==> config.mk <==
export PLATFORM = ihp-sg13g2
export DESIGN_NAME = fmul_arbiter
export DESIGN_NICKNAME = d
export VERILOG_FILES = /design/src/rtl/fmul_arbiter.sv
export SDC_FILE = /design/constraint.sdc
export NUM_CORES = 1
export LEC_CHECK = 0
export BUFFER_PORTS_ARGS = -buffer_cell sg13g2_buf_4
export CAP_MARGIN = 30
export CORE_ASPECT_RATIO = 1.25
export CORE_UTILIZATION = 45
export DETAILED_ROUTE_END_ITERATION = 6
export HOLD_SLACK_MARGIN = 0.08
export PLACE_DENSITY = 0.84
export SYNTH_ARGS = -nofsm -noshare
export SYNTH_HDL_FRONTEND = slang
export SYNTH_SLANG_ARGS = --single-unit
==> constraint.sdc <==
create_clock -name clk -period 2.26 [get_ports clk]
set_input_delay 0.113 -clock clk [delete_from_list [all_inputs] [get_ports clk]]
set_output_delay 0.113 -clock clk [all_outputs]
set_load 0.01 [all_outputs]
==> src/rtl/fmul_arbiter.sv <==
// fmul_arbiter: shares one FMUL32 multiplier between NREQ requesters.
// Each accepted request drives the multiplier for LATENCY cycles; the
// result and val flag are then captured and returned to the owner.
// Optional macro FMUL_ARB_FIXED_PRIO_EN replaces round-robin selection
// with fixed priority (lowest requester index always wins).
module fmul_arbiter #(
   parameter int NREQ    = 4,
   parameter int DATA_W  = 32,
   parameter int LATENCY = 2
) (
   input  logic                   clk,
   input  logic                   rst,
   input  logic [NREQ-1:0]        req_valid,
   output logic [NREQ-1:0]        req_ready,
   input  logic [NREQ*DATA_W-1:0] req_op1,
   input  logic [NREQ*DATA_W-1:0] req_op2,
   input  logic [NREQ*2-1:0]      req_opc,
   input  logic [NREQ*2-1:0]      req_r_mode,
   output logic [NREQ-1:0]        resp_valid,
   input  logic [NREQ-1:0]        resp_ready,
   output logic [DATA_W-1:0]      resp_data,
   output logic                   resp_flag,
   output logic [DATA_W-1:0]      fmul_op1,
   output logic [DATA_W-1:0]      fmul_op2,
   output logic [1:0]             fmul_opc,
   output logic [1:0]             fmul_r_mode,
   input  logic [DATA_W-1:0]      fmul_result,
   input  logic                   fmul_val,
   output logic                   busy
);

   localparam int IDX_W = (NREQ > 1) ? $clog2(NREQ) : 1;
   localparam int CNT_W = $clog2(LATENCY + 1);

   typedef enum logic [1:0] {
      IDLE = 2'd0,
      WAIT = 2'd1,
      RESP = 2'd2
   } state_t;

   state_t            r_state;
   state_t            w_nextState;
   logic [IDX_W-1:0]  r_owner;
   logic [CNT_W-1:0]  r_cnt;
   logic [IDX_W-1:0]  w_start;
   logic [IDX_W-1:0]  w_winner;
   logic              w_found;
   logic              w_accept;

`ifdef FMUL_ARB_FIXED_PRIO_EN
   assign w_start = '0;
`else
   logic [IDX_W-1:0]  r_ptr;

   assign w_start = r_ptr;

   // Round-robin pointer moves just past the requester that was granted
   always_ff @(posedge clk) begin
      if (rst) begin
         r_ptr <= '0;
      end else if (w_accept) begin
         r_ptr <= (w_winner == IDX_W'(NREQ - 1)) ? '0 : w_winner + IDX_W'(1);
      end
   end
`endif

   // Search requesters starting at w_start, wrapping, first valid one wins
   always_comb begin
      w_found  = 1'b0;
      w_winner = '0;
      for (int k = 0; k < NREQ; k++) begin
         if (!w_found && req_valid[(int'(w_start) + k) % NREQ]) begin
            w_found  = 1'b1;
            w_winner = IDX_W'((int'(w_start) + k) % NREQ);
         end
      end
   end

   assign w_accept = (r_state == IDLE) && w_found;
   assign busy     = (r_state != IDLE);

   // Grant is offered only while idle, one-hot at the search winner
   always_comb begin
      req_ready = '0;
      if (w_accept) begin
         req_ready[w_winner] = 1'b1;
      end
   end

   // State register
   always_ff @(posedge clk) begin
      if (rst) begin
         r_state <= IDLE;
      end else begin
         r_state <= w_nextState;
      end
   end

   // Next-state logic: grant, hold operands for LATENCY cycles, then respond
   always_comb begin
      w_nextState = r_state;
      case (r_state)
         IDLE: begin
            if (w_found) begin
               w_nextState = WAIT;
            end
         end
         WAIT: begin
            if (r_cnt == CNT_W'(1)) begin
               w_nextState = RESP;
            end
         end
         RESP: begin
            if (resp_ready[r_owner]) begin
               w_nextState = IDLE;
            end
         end
         default: w_nextState = IDLE;
      endcase
   end

   // Datapath: latch the winner's operands, count down, capture and release the result
   always_ff @(posedge clk) begin
      if (rst) begin
         r_owner     <= '0;
         r_cnt       <= '0;
         fmul_op1    <= '0;
         fmul_op2    <= '0;
         fmul_opc    <= '0;
         fmul_r_mode <= '0;
         resp_data   <= '0;
         resp_flag   <= 1'b0;
         resp_valid  <= '0;
      end else begin
         case (r_state)
            IDLE: begin
               if (w_found) begin
                  fmul_op1    <= req_op1[w_winner*DATA_W +: DATA_W];
                  fmul_op2    <= req_op2[w_winner*DATA_W +: DATA_W];
                  fmul_opc    <= req_opc[w_winner*2 +: 2];
                  fmul_r_mode <= req_r_mode[w_winner*2 +: 2];
                  r_owner     <= w_winner;
                  r_cnt       <= CNT_W'(LATENCY);
               end
            end
            WAIT: begin
               r_cnt <= r_cnt - CNT_W'(1);
               if (r_cnt == CNT_W'(1)) begin
                  resp_data  <= fmul_result;
                  resp_flag  <= fmul_val;
                  resp_valid <= NREQ'(1) << r_owner;
               end
            end
            RESP: begin
               if (resp_ready[r_owner]) begin
                  resp_valid <= '0;
               end
            end
            default: begin
               resp_valid <= '0;
            end
         endcase
      end
   end

endmodule

==> key figures, run 1 <==
STA
  – Max-fanout violation count: 1
  – Slew Limit Fails: 0
  – Fmax: 0.451 GHz
  – Rel. slew slack: between 80% and 90%
  – Layout Skew: roughly 0.013 ns
  – Final hold violation count: 0
  – Setup violations, final: 0
  – Period Utilization, post-route: 98.1%
  – Worst-Margin Slew: 0.398 ns
  – Min cycle time layout: between 2 and 2.5 ns
  – Unrepaired setup endpoints after global routing: false
  – Final setup margin: 0.0436 ns
  – Final TNS setup: 0 ns

Global routing
  – Initial antenna violation count: 0
  – Overflow after GRT: 0
  – First-pass GRT wire length: 94.0 mm
  – Vias in the first global route: about 11,000
  – Pin count of the biggest net entering global routing: 17
  – Total track usage: 20.5%

CTS
  – Worst-Skew Late Latency: 0.37 ns
  – Clk sink count: 113
  – TritonCTS clock tree: built
  – H-tree depth: 5
  – Clock root cell: buf_8
  – CTS Buf Count: 49
  – Max Buffers Root-to-Sink: 3
  – Clock-pin transition on the worst setup and hold timing paths: about 0.030 ns

Yosys
  – Main combinational cell family by area after synthesis: compound AO/OA/AOI/OAI gates
  – Xor-xnor portion of the synthesized cell area: 0%
  – Netlist cell types: 27
  – Mux contribution to synthesized area: 0.141%
  – Simple-Gate Fraction of Synth Area: 13.6%
  – Post-Syn Instances: ~870
  – Seq cells post-synth: 113
  – Sequential share of the synthesized area: approximately 43%
  – Post-Syn Area: 12,900 sq um
  – Post-synthesis compound-gate area fraction: 31.2%
  – YS warnings: 1
  – Syn avg cell area: between 10 and 15 sq um

Placement
  – Dpl ws: 0.612 ns
  – RD Place Congestion: roughly 0.67
  – Placed cell count: 1,435
  – IO Port Bufs: between 400 and 500
  – Hpwl dp: 38.1 mm

Worst setup path
  – Required time worst endpoint: 2.50 ns
  – Buf/Inv on CP: 5
  – CP Cell Sequence: o21ai_1 -> a221oi_1 -> buf_1 -> buf_2 -> buf_1 -> a221oi_1 -> dlygate4sd3_1 -> a21oi_1 -> dlygate4sd3_1
  – CP Launch Type: flop
  – Critical path class: flop to flop
  – Reg2Reg Setup Slack: 0.04 ns
  – CP Capture Type: flop
  – Reg2Reg Depth: 9
  – Crit path max-delay family: buffers and inverters
  – CP arrival: 2.46 ns
  – Crit path max-delay cell type: dlygate4sd3_1
  – Crit path depth: 9
  – CP max stage delay: approximately 0.44 ns
  – CP Max Fanout: 8
  – Reg-to-Reg Start: r_ptr[1]
  – R2r endpoint: fmul_op1[7]

Die
  – Core area: 28,000 sq um
  – Die area: 41,800 sq um
  – FP Rows: 49
  – Die Y: about 220 um
  – Chip width: around 190 um
  – IO Count: 425
  – # Taps: 0
  – Initial cell density of the core: 46.1%

Run status
  – Status: finished, violations left
  – Violated checks: max-fanout violations

Pwr
  – Peak VDD IR: 12.7 mV
  – Combinational Power Share: 23.9%
  – Switching pwr: 1.90 mW
  – P per Cell Area: 317 nW/um^2
  – Switching share of power: 23.7%
  – Leak: 524 nW
  – P_int: 6.12 mW
  – Clock group share of total power: 38.4%
  – Seq pwr share: 37.7%

Drt
  – DRC viols: 0
  – Routed Metal2 length: approximately 31 mm
  – Drt wl/cell: 38.1 um
  – Post-DRT Antenna Nets: 0
  – Metal4 WL: 11.2 mm
  – Via Count: 11,700
  – TritonRoute pass-1 iters: 5
  – Metal3 wire len: 24.3 mm
  – Via-to-Cell Ratio: 6.70
  – Starting DRC count in detailed routing: about 1,400
  – Wirelength, routed: 66.7 mm

Cells and area
  – Net count, final: a little over 2,000
  – Final Core Density: around 90%
  – Final cell count without fillers: 1,752
  – Footprint of the multi-input gates: 5820 sq um
  – Share of layout cells above drive strength 1: 28.6%
  – ANT cells: 0
  – Storage cell area: approximately 5500 sq um
  – Most common cell after layout, fill and taps aside: buf_4
  – Final-layout fill cell count: between 600 and 700
  – Area growth from synthesis to layout: 95.9%
  – Commonest cells after routing, fill and taps aside: 424 x buf_4, 236 x dlygate4sd3_1, 176 x a21oi_1

Worst hold path
  – WHS Path Cells: 5
  – HP Class: primary input to flop
  – Hold_sp: req_op1[55]
  – Hold Crit Endpoint: fmul_op1[23]

Job
  – Maxcap violations: 0
cells by family (layout without fill, tap and decap cells):
family,Yosys count,after routing
AO/OA/AOI/OAI,399,399
buffers and inverters,172,944
flip-flops,113,113
multiplexers,1,1
other,1,113
AND/OR/NAND/NOR,182,182
stage by stage:
stage / instance area, sq um / power [mW] / hold slack (ns)
3_5_place_dp: 19700 / 4.29 / 0.259
2_1_floorplan: 13700 / 3.65 / 0.219
3_3_place_gp: 19700 / 4.26 / 0.263
6_report: 25300 / 8.02 / 0.0941
5_1_grt: 25300 / 8.24 / 0.0926
4_1_cts: 25200 / 7.72 / 0.0800
how the worst max path moves through the flow:
| stage | startpoint | slack (ns) | to |
|---|---|---|---|
| 6_report | r_ptr[1] | 0.04 | fmul_op1[7] |
| 3_5_place_dp | req_valid[3] | 0.61 | fmul_op1[16] |
| 5_1_grt | r_state[0] | 0.02 | fmul_op1[19] |
| 4_1_cts | r_ptr[1] | 0.01 | fmul_op1[6] |
| 3_3_place_gp | req_valid[3] | 0.62 | fmul_op1[16] |
| 2_1_floorplan | r_ptr[1] | 1.17 | fmul_op1[0] |
power groups by stage:
stage | Sequential, mW | Combinational (mW) | Clock, mW
detailed placement | 3.02 | 1.27 | 0
global route | 3.04 | 2.02 | 3.18
finish | 3.03 | 1.92 | 3.08
CTS | 3.01 | 1.73 | 2.98
floorplan | 3.03 | 0.620 | 0
global placement | 3.02 | 1.25 | 0
cell type report:
cell class,instances,area share [%]
Multi-Input combinational cell,582,23.0
Clock buffer,49,5.95
Sequential cell,113,21.9
Clock inverter,15,0.323
Timing Repair Buffer,803,43.9
Inverter,77,1.68
Tie cell,113,3.24
flip-flops by register name (all words and copies together) (netlist names):
register     cells
r_owner          2
resp_valid       4
resp_data       32
r_cnt            2
fmul_op2        32
fmul_r_mode      2
r_ptr            2
fmul_opc         2
fmul_op1        32
r_state          2
resp_flag        1
repair_timing:
item / in CTS / in global routing
endpoints found under the setup margin: 0 / 51
resized for setup: 0 / 22
endpoints found under the hold margin: 101 / 0
hold buffers: 241 / 0
setup buffers: 0 / 17
synthesized netlist by cell type, drive strengths merged:
library cell  count  area [sq um]
buf              95          1130
or4               2          29.0
nor2b            10          90.7
tiehi             1          7.26
and2              4          36.3
inv              77           425
or2               4          36.3
nor2             10          72.6
a221oi           72          1050
mux2              1          18.1
nand3             2          18.1
o21ai           145          1320
a21o              2          25.4
dfrbpq          113          5540
a22oi             3          32.5
nor3              3          27.2
nor4              1          10.9
a21oi           177          1610
nand2b            4          36.3
nand2            74           537
and3             68           864
metal layers:
| metal | track usage, % | vias up | part of all wire [%] |
|---|---|---|---|
| Metal4 | 5.71 | 34 | 17 |
| Metal1 | - | 4861 | - |
| Metal2 | 53.8 | 5537 | 46 |
| Metal5 | 0.154 | - | 0.33 |
| Metal3 | 25.4 | 1304 | 36 |
worst min-delay path, stage by stage:
cell     delay, ns
buf_4         0.06
inv_1         0.03
a21oi_1       0.03
o21ai_1       0.12
a21oi_1       0.07
Note: power is estimated with default switching activity, not from simulation.
==> inputs of run 2 (changes only) <==
--- a/config.mk
+++ b/config.mk
@@ -12,6 +12,7 @@
 export DETAILED_ROUTE_END_ITERATION = 6
 export HOLD_SLACK_MARGIN = 0.08
 export PLACE_DENSITY = 0.84
+export SETUP_SLACK_MARGIN = 0.05
 export SYNTH_ARGS = -nofsm -noshare
 export SYNTH_HDL_FRONTEND = slang
 export SYNTH_SLANG_ARGS = --single-unit
==> key figures, run 2 (same netlist as run 1, synthesis figures left out) <==
STA
  – Final setup margin: -0.00859 ns (was 0.0436 ns)
  – Max-fanout violation count: 1 (unchanged)
  – Period Utilization, post-route: 100% (was 98.1%)
  – Rel. slew slack: 85.1% (was 84.1%)
  – Worst-Margin Slew: 0.375 ns (was 0.398 ns)
  – Min cycle time layout: 2.27 ns (was 2.22 ns)
  – Final TNS setup: -0.00859 ns (was 0 ns)
  – Layout Skew: 0.0105 ns (was 0.0129 ns)
  – Slew Limit Fails: 0 (unchanged)
  – Final hold violation count: 0 (unchanged)
  – Fmax: 0.441 GHz (was 0.451 GHz)
  – Unrepaired setup endpoints after global routing: true (was false)
  – Setup violations, final: 1 (was 0)

Drt
  – Post-DRT Antenna Nets: 0 (unchanged)
  – Wirelength, routed: 71.1 mm (was 66.7 mm)
  – Via Count: 12,300 (was 11,700)
  – Via-to-Cell Ratio: 6.91 (was 6.70)
  – Drt wl/cell: 39.9 um (was 38.1 um)
  – TritonRoute pass-1 iters: 5 (unchanged)
  – Starting DRC count in detailed routing: 1,681 (was 1,402)
  – DRC viols: 0 (unchanged)

Placement
  – DP Area: 19,700 sq um (unchanged)
  – Placed cell count: 1,435 (unchanged)
  – Hpwl dp: 38.1 mm (unchanged)
  – IO Port Bufs: 424 (unchanged)
  – Dpl ws: 0.612 ns (unchanged)
  – RD Place Congestion: 0.668 (unchanged)

Die
  – FP Rows: 49 (unchanged)
  – IO Count: 425 (unchanged)
  – Core area: 28,000 sq um (unchanged)
  – Die Y: 224 um (unchanged)
  – Initial cell density of the core: 46.1% (unchanged)
  – Chip width: 186 um (unchanged)
  – Die area: 41,800 sq um (unchanged)
  – # Taps: 0 (unchanged)

Worst setup path
  – CP Launch Type: flop (unchanged)
  – Required time worst endpoint: 2.51 ns (was 2.50 ns)
  – CP Capture Type: flop (unchanged)
  – Critical path class: flop to flop (unchanged)
  – CP Max Fanout: 6 (was 8)
  – CP arrival: 2.52 ns (was 2.46 ns)

Run status
  – Status: finished, violations left (unchanged)
  – Violated checks: max-fanout violations, negative setup slack (was max-fanout violations)

CTS
  – Max Buffers Root-to-Sink: 3 (unchanged)
  – Clock-pin transition on the worst setup and hold timing paths: 0.03 ns (about the same)
  – CTS Buf Count: 49 (unchanged)
  – TritonCTS clock tree: built (unchanged)
  – Clock root cell: buf_8 (unchanged)
  – Worst-Skew Late Latency: 0.37 ns (about the same)
  – Clk sink count: 113 (unchanged)
  – H-tree depth: 5 (unchanged)

Cells and area
  – Final-layout fill cell count: 590 (was 643)
  – Regs by FF count: fmul_op1 (32), fmul_op2 (32), resp_data (32) (unchanged)
  – Share of layout cells above drive strength 1: 27.4% (was 28.6%)
  – Final cell count without fillers: 1,784 (was 1,752)
  – Final Core Density: 92.3% (was 90.3%)
  – Commonest cells after routing, fill and taps aside: 425 x buf_4, 276 x dlygate4sd3_1, 176 x a21oi_1 (was 424 x buf_4, 236 x dlygate4sd3_1, 176 x a21oi_1)
  – Net count, final: 2,086 (was 2,054)
  – Area growth from synthesis to layout: 100% (was 95.9%)
  – ANT cells: 0 (unchanged)
  – Most common cell after layout, fill and taps aside: buf_4 (unchanged)
  – Post-Layout Inst Area: 25,800 sq um (was 25,300 sq um)

Global routing
  – Initial antenna violation count: 0 (unchanged)
  – Vias in the first global route: 11,500 (was 10,900)
  – Total track usage: 21.3% (was 20.5%)
  – Overflow after GRT: 0 (unchanged)
  – Pin count of the biggest net entering global routing: 17 (unchanged)
  – First-pass GRT wire length: 98.0 mm (was 94.0 mm)

Pwr
  – Leak: 504 nW (was 524 nW)
  – P per Cell Area: 315 nW/um^2 (was 317 nW/um^2)
  – Peak VDD IR: 7.80 mV (was 12.7 mV)

Job
  – Maxcap violations: 0 (unchanged)

Worst hold path
  – HP Class: primary input to flop (unchanged)
run 2: changes by cell type in the layout (fill, tap and decap cells not counted), sizes merged:
cell,previous run,this run
dlygate4sd3,236,276
buf,615,608
dlygate4sd2,1,0
run 2: metrics by stage:
stage	hold WS [ns]	power (mW)
floorplan	0.219	3.65
finish	0.0920	8.15
global route	0.0832	8.35
detailed placement	0.259	4.29
global placement	0.263	4.26
CTS	0.0800	7.79
run 2: final cells by class:
| type | count | area [sq um] | share of cell area [%] |
|---|---|---|---|
| Tie cell | 113 | 820 | 3.17 |
| Inverter | 77 | 425 | 1.64 |
| Clock buffer | 49 | 1500 | 5.82 |
| Clock inverter | 15 | 81.6 | 0.316 |
| Timing Repair Buffer | 835 | 11700 | 45.1 |
| Sequential cell | 113 | 5540 | 21.4 |
| Multi-Input combinational cell | 582 | 5810 | 22.5 |
run 2: repair_timing:
item	4_1_cts	5_1_grt
setup endpoints to repair	0	30
hold buffers	273	3
resized for setup	0	10
setup buffers	0	10
hold endpoints to repair	101	3
run 2: report_power, final:
| part | internal (mW) | total [mW] | switching [mW] |
|---|---|---|---|
| clock | 2.12 | 3.09 | 0.969 |
| sequential | 2.93 | 3.03 | 0.101 |
| combinational | 1.13 | 2.04 | 0.901 |
| total | 6.18 | 8.15 | 1.97 |
run 2: critical path, cell delays in order, from the launching register on:
cell,delay [ns]
dfrbpq_1,0.29
inv_4,0.08
a221oi_1,0.22
nor2_2,0.12
buf_2,0.14
buf_1,0.16
a221oi_1,0.26
dlygate4sd3_1,0.44
a21oi_1,0.06
dlygate4sd3_1,0.39
run 2: worst paths after layout:
kind,from,to,slack (ns),depth (start not counted)
worst min register to register,resp_data[19],resp_data[19],0.32,2
worst min-delay path,req_op2[63],fmul_op2[31],0.09,5
worst max-delay path,r_ptr[1],fmul_op1[20],-0.009,9
worst max register to register,r_ptr[1],fmul_op1[20],-0.009,9
run 2: routing by layer:
| layer | wire, um | vias to the layer above | track usage (%) |
|---|---|---|---|
| Metal5 | 227 | - | 0 |
| Metal4 | 14000 | 50 | 7.32 |
| Metal3 | 25800 | 1545 | 26.7 |
| Metal2 | 31100 | 5828 | 54.3 |
| Metal1 | - | 4911 | - |
==> inputs of run 3 (changes only) <==
--- a/config.mk
+++ b/config.mk
@@ -5,13 +5,13 @@
 export SDC_FILE = /design/constraint.sdc
 export NUM_CORES = 1
 export LEC_CHECK = 0
-export BUFFER_PORTS_ARGS = -buffer_cell sg13g2_buf_4
 export CAP_MARGIN = 30
 export CORE_ASPECT_RATIO = 1.25
-export CORE_UTILIZATION = 45
+export CORE_UTILIZATION = 24
 export DETAILED_ROUTE_END_ITERATION = 6
+export DONT_BUFFER_PORTS = 1
 export HOLD_SLACK_MARGIN = 0.08
-export PLACE_DENSITY = 0.84
+export PLACE_DENSITY = 0.42
 export SETUP_SLACK_MARGIN = 0.05
 export SYNTH_ARGS = -nofsm -noshare
 export SYNTH_HDL_FRONTEND = slang
==> constraint.sdc (replaced) <==
create_clock -name clk -period 2.26 [get_ports clk]
set_input_delay 0.226 -clock clk [delete_from_list [all_inputs] [get_ports clk]]
set_output_delay 0.226 -clock clk [all_outputs]
set_load 0.01 [all_outputs]
==> key figures, run 3 (same netlist as run 1, synthesis figures left out) <==
Drt
  – Starting DRC count in detailed routing: 466 (was 1,681)
  – Via-to-Cell Ratio: 5.93 (was 6.91)
  – TritonRoute pass-1 iters: 4 (was 5)
  – Wirelength, routed: 44.6 mm (was 71.1 mm)
  – Via Count: 7,738 (was 12,300)
  – Post-DRT Antenna Nets: 0 (unchanged)
  – DRC viols: 0 (unchanged)
  – Drt wl/cell: 34.2 um (was 39.9 um)

Worst setup path
  – CP arrival: 2.34 ns (was 2.52 ns)
  – Buf/Inv on CP: 4 (was 5)
  – R2r endpoint: fmul_op2[9] (was fmul_op1[20])
  – CP Launch Type: flop (unchanged)
  – CP Capture Type: flop (unchanged)
  – Critical path class: flop to flop (unchanged)
  – Crit path depth: 9 (unchanged)
  – CP endpoint: fmul_op2[9] (was fmul_op1[20])
  – Crit path max-delay cell type: dlygate4sd3_1 (unchanged)
  – Reg2Reg Setup Slack: 0.17 ns (was -0.009 ns)
  – Crit path max-delay family: buffers and inverters (unchanged)
  – CP max stage delay: 0.43 ns (was 0.44 ns)
  – Reg2Reg Depth: 9 (unchanged)
  – CP Max Fanout: 8 (was 6)
  – Setup crit start: r_ptr[0] (was r_ptr[1])
  – Reg-to-Reg Start: r_ptr[0] (was r_ptr[1])
  – Required time worst endpoint: 2.51 ns (about the same)
  – CP Cell Sequence: nand2b_1 -> a221oi_1 -> nor2_1 -> buf_2 -> buf_2 -> a221oi_1 -> dlygate4sd3_1 -> a21oi_1 -> dlygate4sd3_1 (was inv_4 -> a221oi_1 -> nor2_2 -> buf_2 -> buf_1 -> a221oi_1 -> dlygate4sd3_1 -> a21oi_1 -> dlygate4sd3_1)

Cells and area
  – Most common cell after layout, fill and taps aside: dlygate4sd3_1 (was buf_4)
  – Commonest cells after routing, fill and taps aside: 214 x dlygate4sd3_1, 176 x a21oi_1, 145 x o21ai_1 (was 425 x buf_4, 276 x dlygate4sd3_1, 176 x a21oi_1)
  – Share of layout cells above drive strength 1: 6.51% (was 27.4%)
  – Final Core Density: 35.4% (was 92.3%)
  – Regs by FF count: fmul_op1 (32), fmul_op2 (32), resp_data (32) (unchanged)
  – ANT cells: 0 (unchanged)
  – Area growth from synthesis to layout: 45.9% (was 100%)
  – Net count, final: 1,607 (was 2,086)

STA
  – Layout Skew: 0.0125 ns (was 0.0105 ns)
  – Final TNS setup: 0 ns (was -0.00859 ns)
  – Setup violations, final: 0 (was 1)
  – Max-fanout violation count: 1 (unchanged)
  – Worst-Margin Slew: 0.447 ns (was 0.375 ns)
  – Final hold violation count: 0 (unchanged)
  – Min cycle time layout: 2.09 ns (was 2.27 ns)
  – Slew Limit Fails: 0 (unchanged)
  – Rel. slew slack: 82.2% (was 85.1%)
  – Fmax: 0.479 GHz (was 0.441 GHz)
  – WHS: 0.104 ns (was 0.0920 ns)
  – Unrepaired setup endpoints after global routing: false (was true)
  – Period Utilization, post-route: 92.4% (was 100%)

Global routing
  – Total track usage: 8.08% (was 21.3%)
  – First-pass GRT wire length: 63.1 mm (was 98.0 mm)
  – Pin count of the biggest net entering global routing: 42 (was 17)
  – Vias in the first global route: 7,988 (was 11,500)
  – Initial antenna violation count: 0 (unchanged)
  – Overflow after GRT: 0 (unchanged)

CTS
  – Clk sink count: 113 (unchanged)
  – Clock root cell: buf_8 (unchanged)
  – CTS Buf Count: 49 (unchanged)
  – TritonCTS clock tree: built (unchanged)
  – H-tree depth: 5 (unchanged)
  – Max Buffers Root-to-Sink: 3 (unchanged)
  – Clock-pin transition on the worst setup and hold timing paths: 0.02 ns (was 0.03 ns)
  – Worst-Skew Late Latency: 0.37 ns (about the same)

Die
  – Initial cell density of the core: 24.3% (was 46.1%)
  – Die area: 71,300 sq um (was 41,800 sq um)
  – Chip width: 242 um (was 186 um)
  – Core area: 53,200 sq um (was 28,000 sq um)
  – IO Count: 425 (unchanged)
  – # Taps: 0 (unchanged)
  – FP Rows: 68 (was 49)
  – Die Y: 294 um (was 224 um)

Job
  – Maxcap violations: 0 (unchanged)

Worst hold path
  – HP Class: primary input to flop (unchanged)
  – Hold_sp: req_op2[28] (was req_op2[63])

Pwr
  – Leak: 2280 nW (was 504 nW)
  – Peak VDD IR: 7.52 mV (was 7.80 mV)
  – P per Cell Area: 385 nW/um^2 (was 315 nW/um^2)
  – Total power: 7.25 mW (was 8.15 mW)

Run status
  – Violated checks: max-fanout violations (was max-fanout violations, negative setup slack)
  – Status: finished, violations left (unchanged)

Placement
  – Hpwl dp: 35.5 mm (was 38.1 mm)
  – RD Place Congestion: 0.614 (was 0.668)
  – IO Port Bufs: 0 (was 424)
## run 3: per-layer routing
| layer | global-route usage (%) | wire length [um] | up-vias |
|---|---|---|---|
| Metal5 | 0 | 0 | - |
| Metal4 | 0.263 | 1260 | 0 |
| Metal3 | 13.3 | 20900 | 166 |
| Metal2 | 19.3 | 22500 | 3635 |
| Metal1 | - | - | 3937 |
## run 3: timing repair
item / 4_1_cts / 5_1_grt
hold buffers: 216 / 0
endpoints found under the hold margin: 109 / 0
gates resized for setup: 0 / 17
setup buffers: 0 / 1
setup endpoints to repair: 0 / 19
## run 3: power by group
group / internal [mW] / switching [mW]
logic: 0.638 / 0.537
clock network: 2.12 / 0.866
registers: 2.93 / 0.151
## run 3: layout make-up
class	instances	area, sq um
fill	3447	34300
multi-input combinational	582	5810
sequential	113	5540
timing repair buffer	356	4650
clock buffer	49	1500
tie	113	820
inverter	77	425
clock inverter	15	81.6
## run 3: per-stage QoR
step | setup slack [ns] | cell area, sq um | cells
2_1_floorplan | 1.03 | 13700 | 980
3_3_place_gp | 0.570 | 13600 | 1019
3_5_place_dp | 0.605 | 13600 | 1019
4_1_cts | 0.0755 | 18800 | 1299
5_1_grt | 0.0745 | 18800 | 1305
6_report | 0.172 | 18800 | 1305
## run 3: worst register-to-register path, stage delays in order, from the launching register on
cell,delay (ns)
dfrbpq_2,0.21
nand2b_1,0.09
a221oi_1,0.18
nor2_1,0.09
buf_2,0.14
buf_2,0.16
a221oi_1,0.20
dlygate4sd3_1,0.43
a21oi_1,0.07
dlygate4sd3_1,0.40
## run 3: how the worst min path moves through the flow
stage               cells past startpoint  slack (ns)             to
floorplan                               2        0.30       r_cnt[1]
global placement                        1        0.30  resp_data[31]
detailed placement                      1        0.30  resp_data[31]
CTS                                     3        0.08   fmul_op1[22]
global route                            3        0.08   fmul_op2[26]
finish                                  3        0.10   fmul_op2[28]
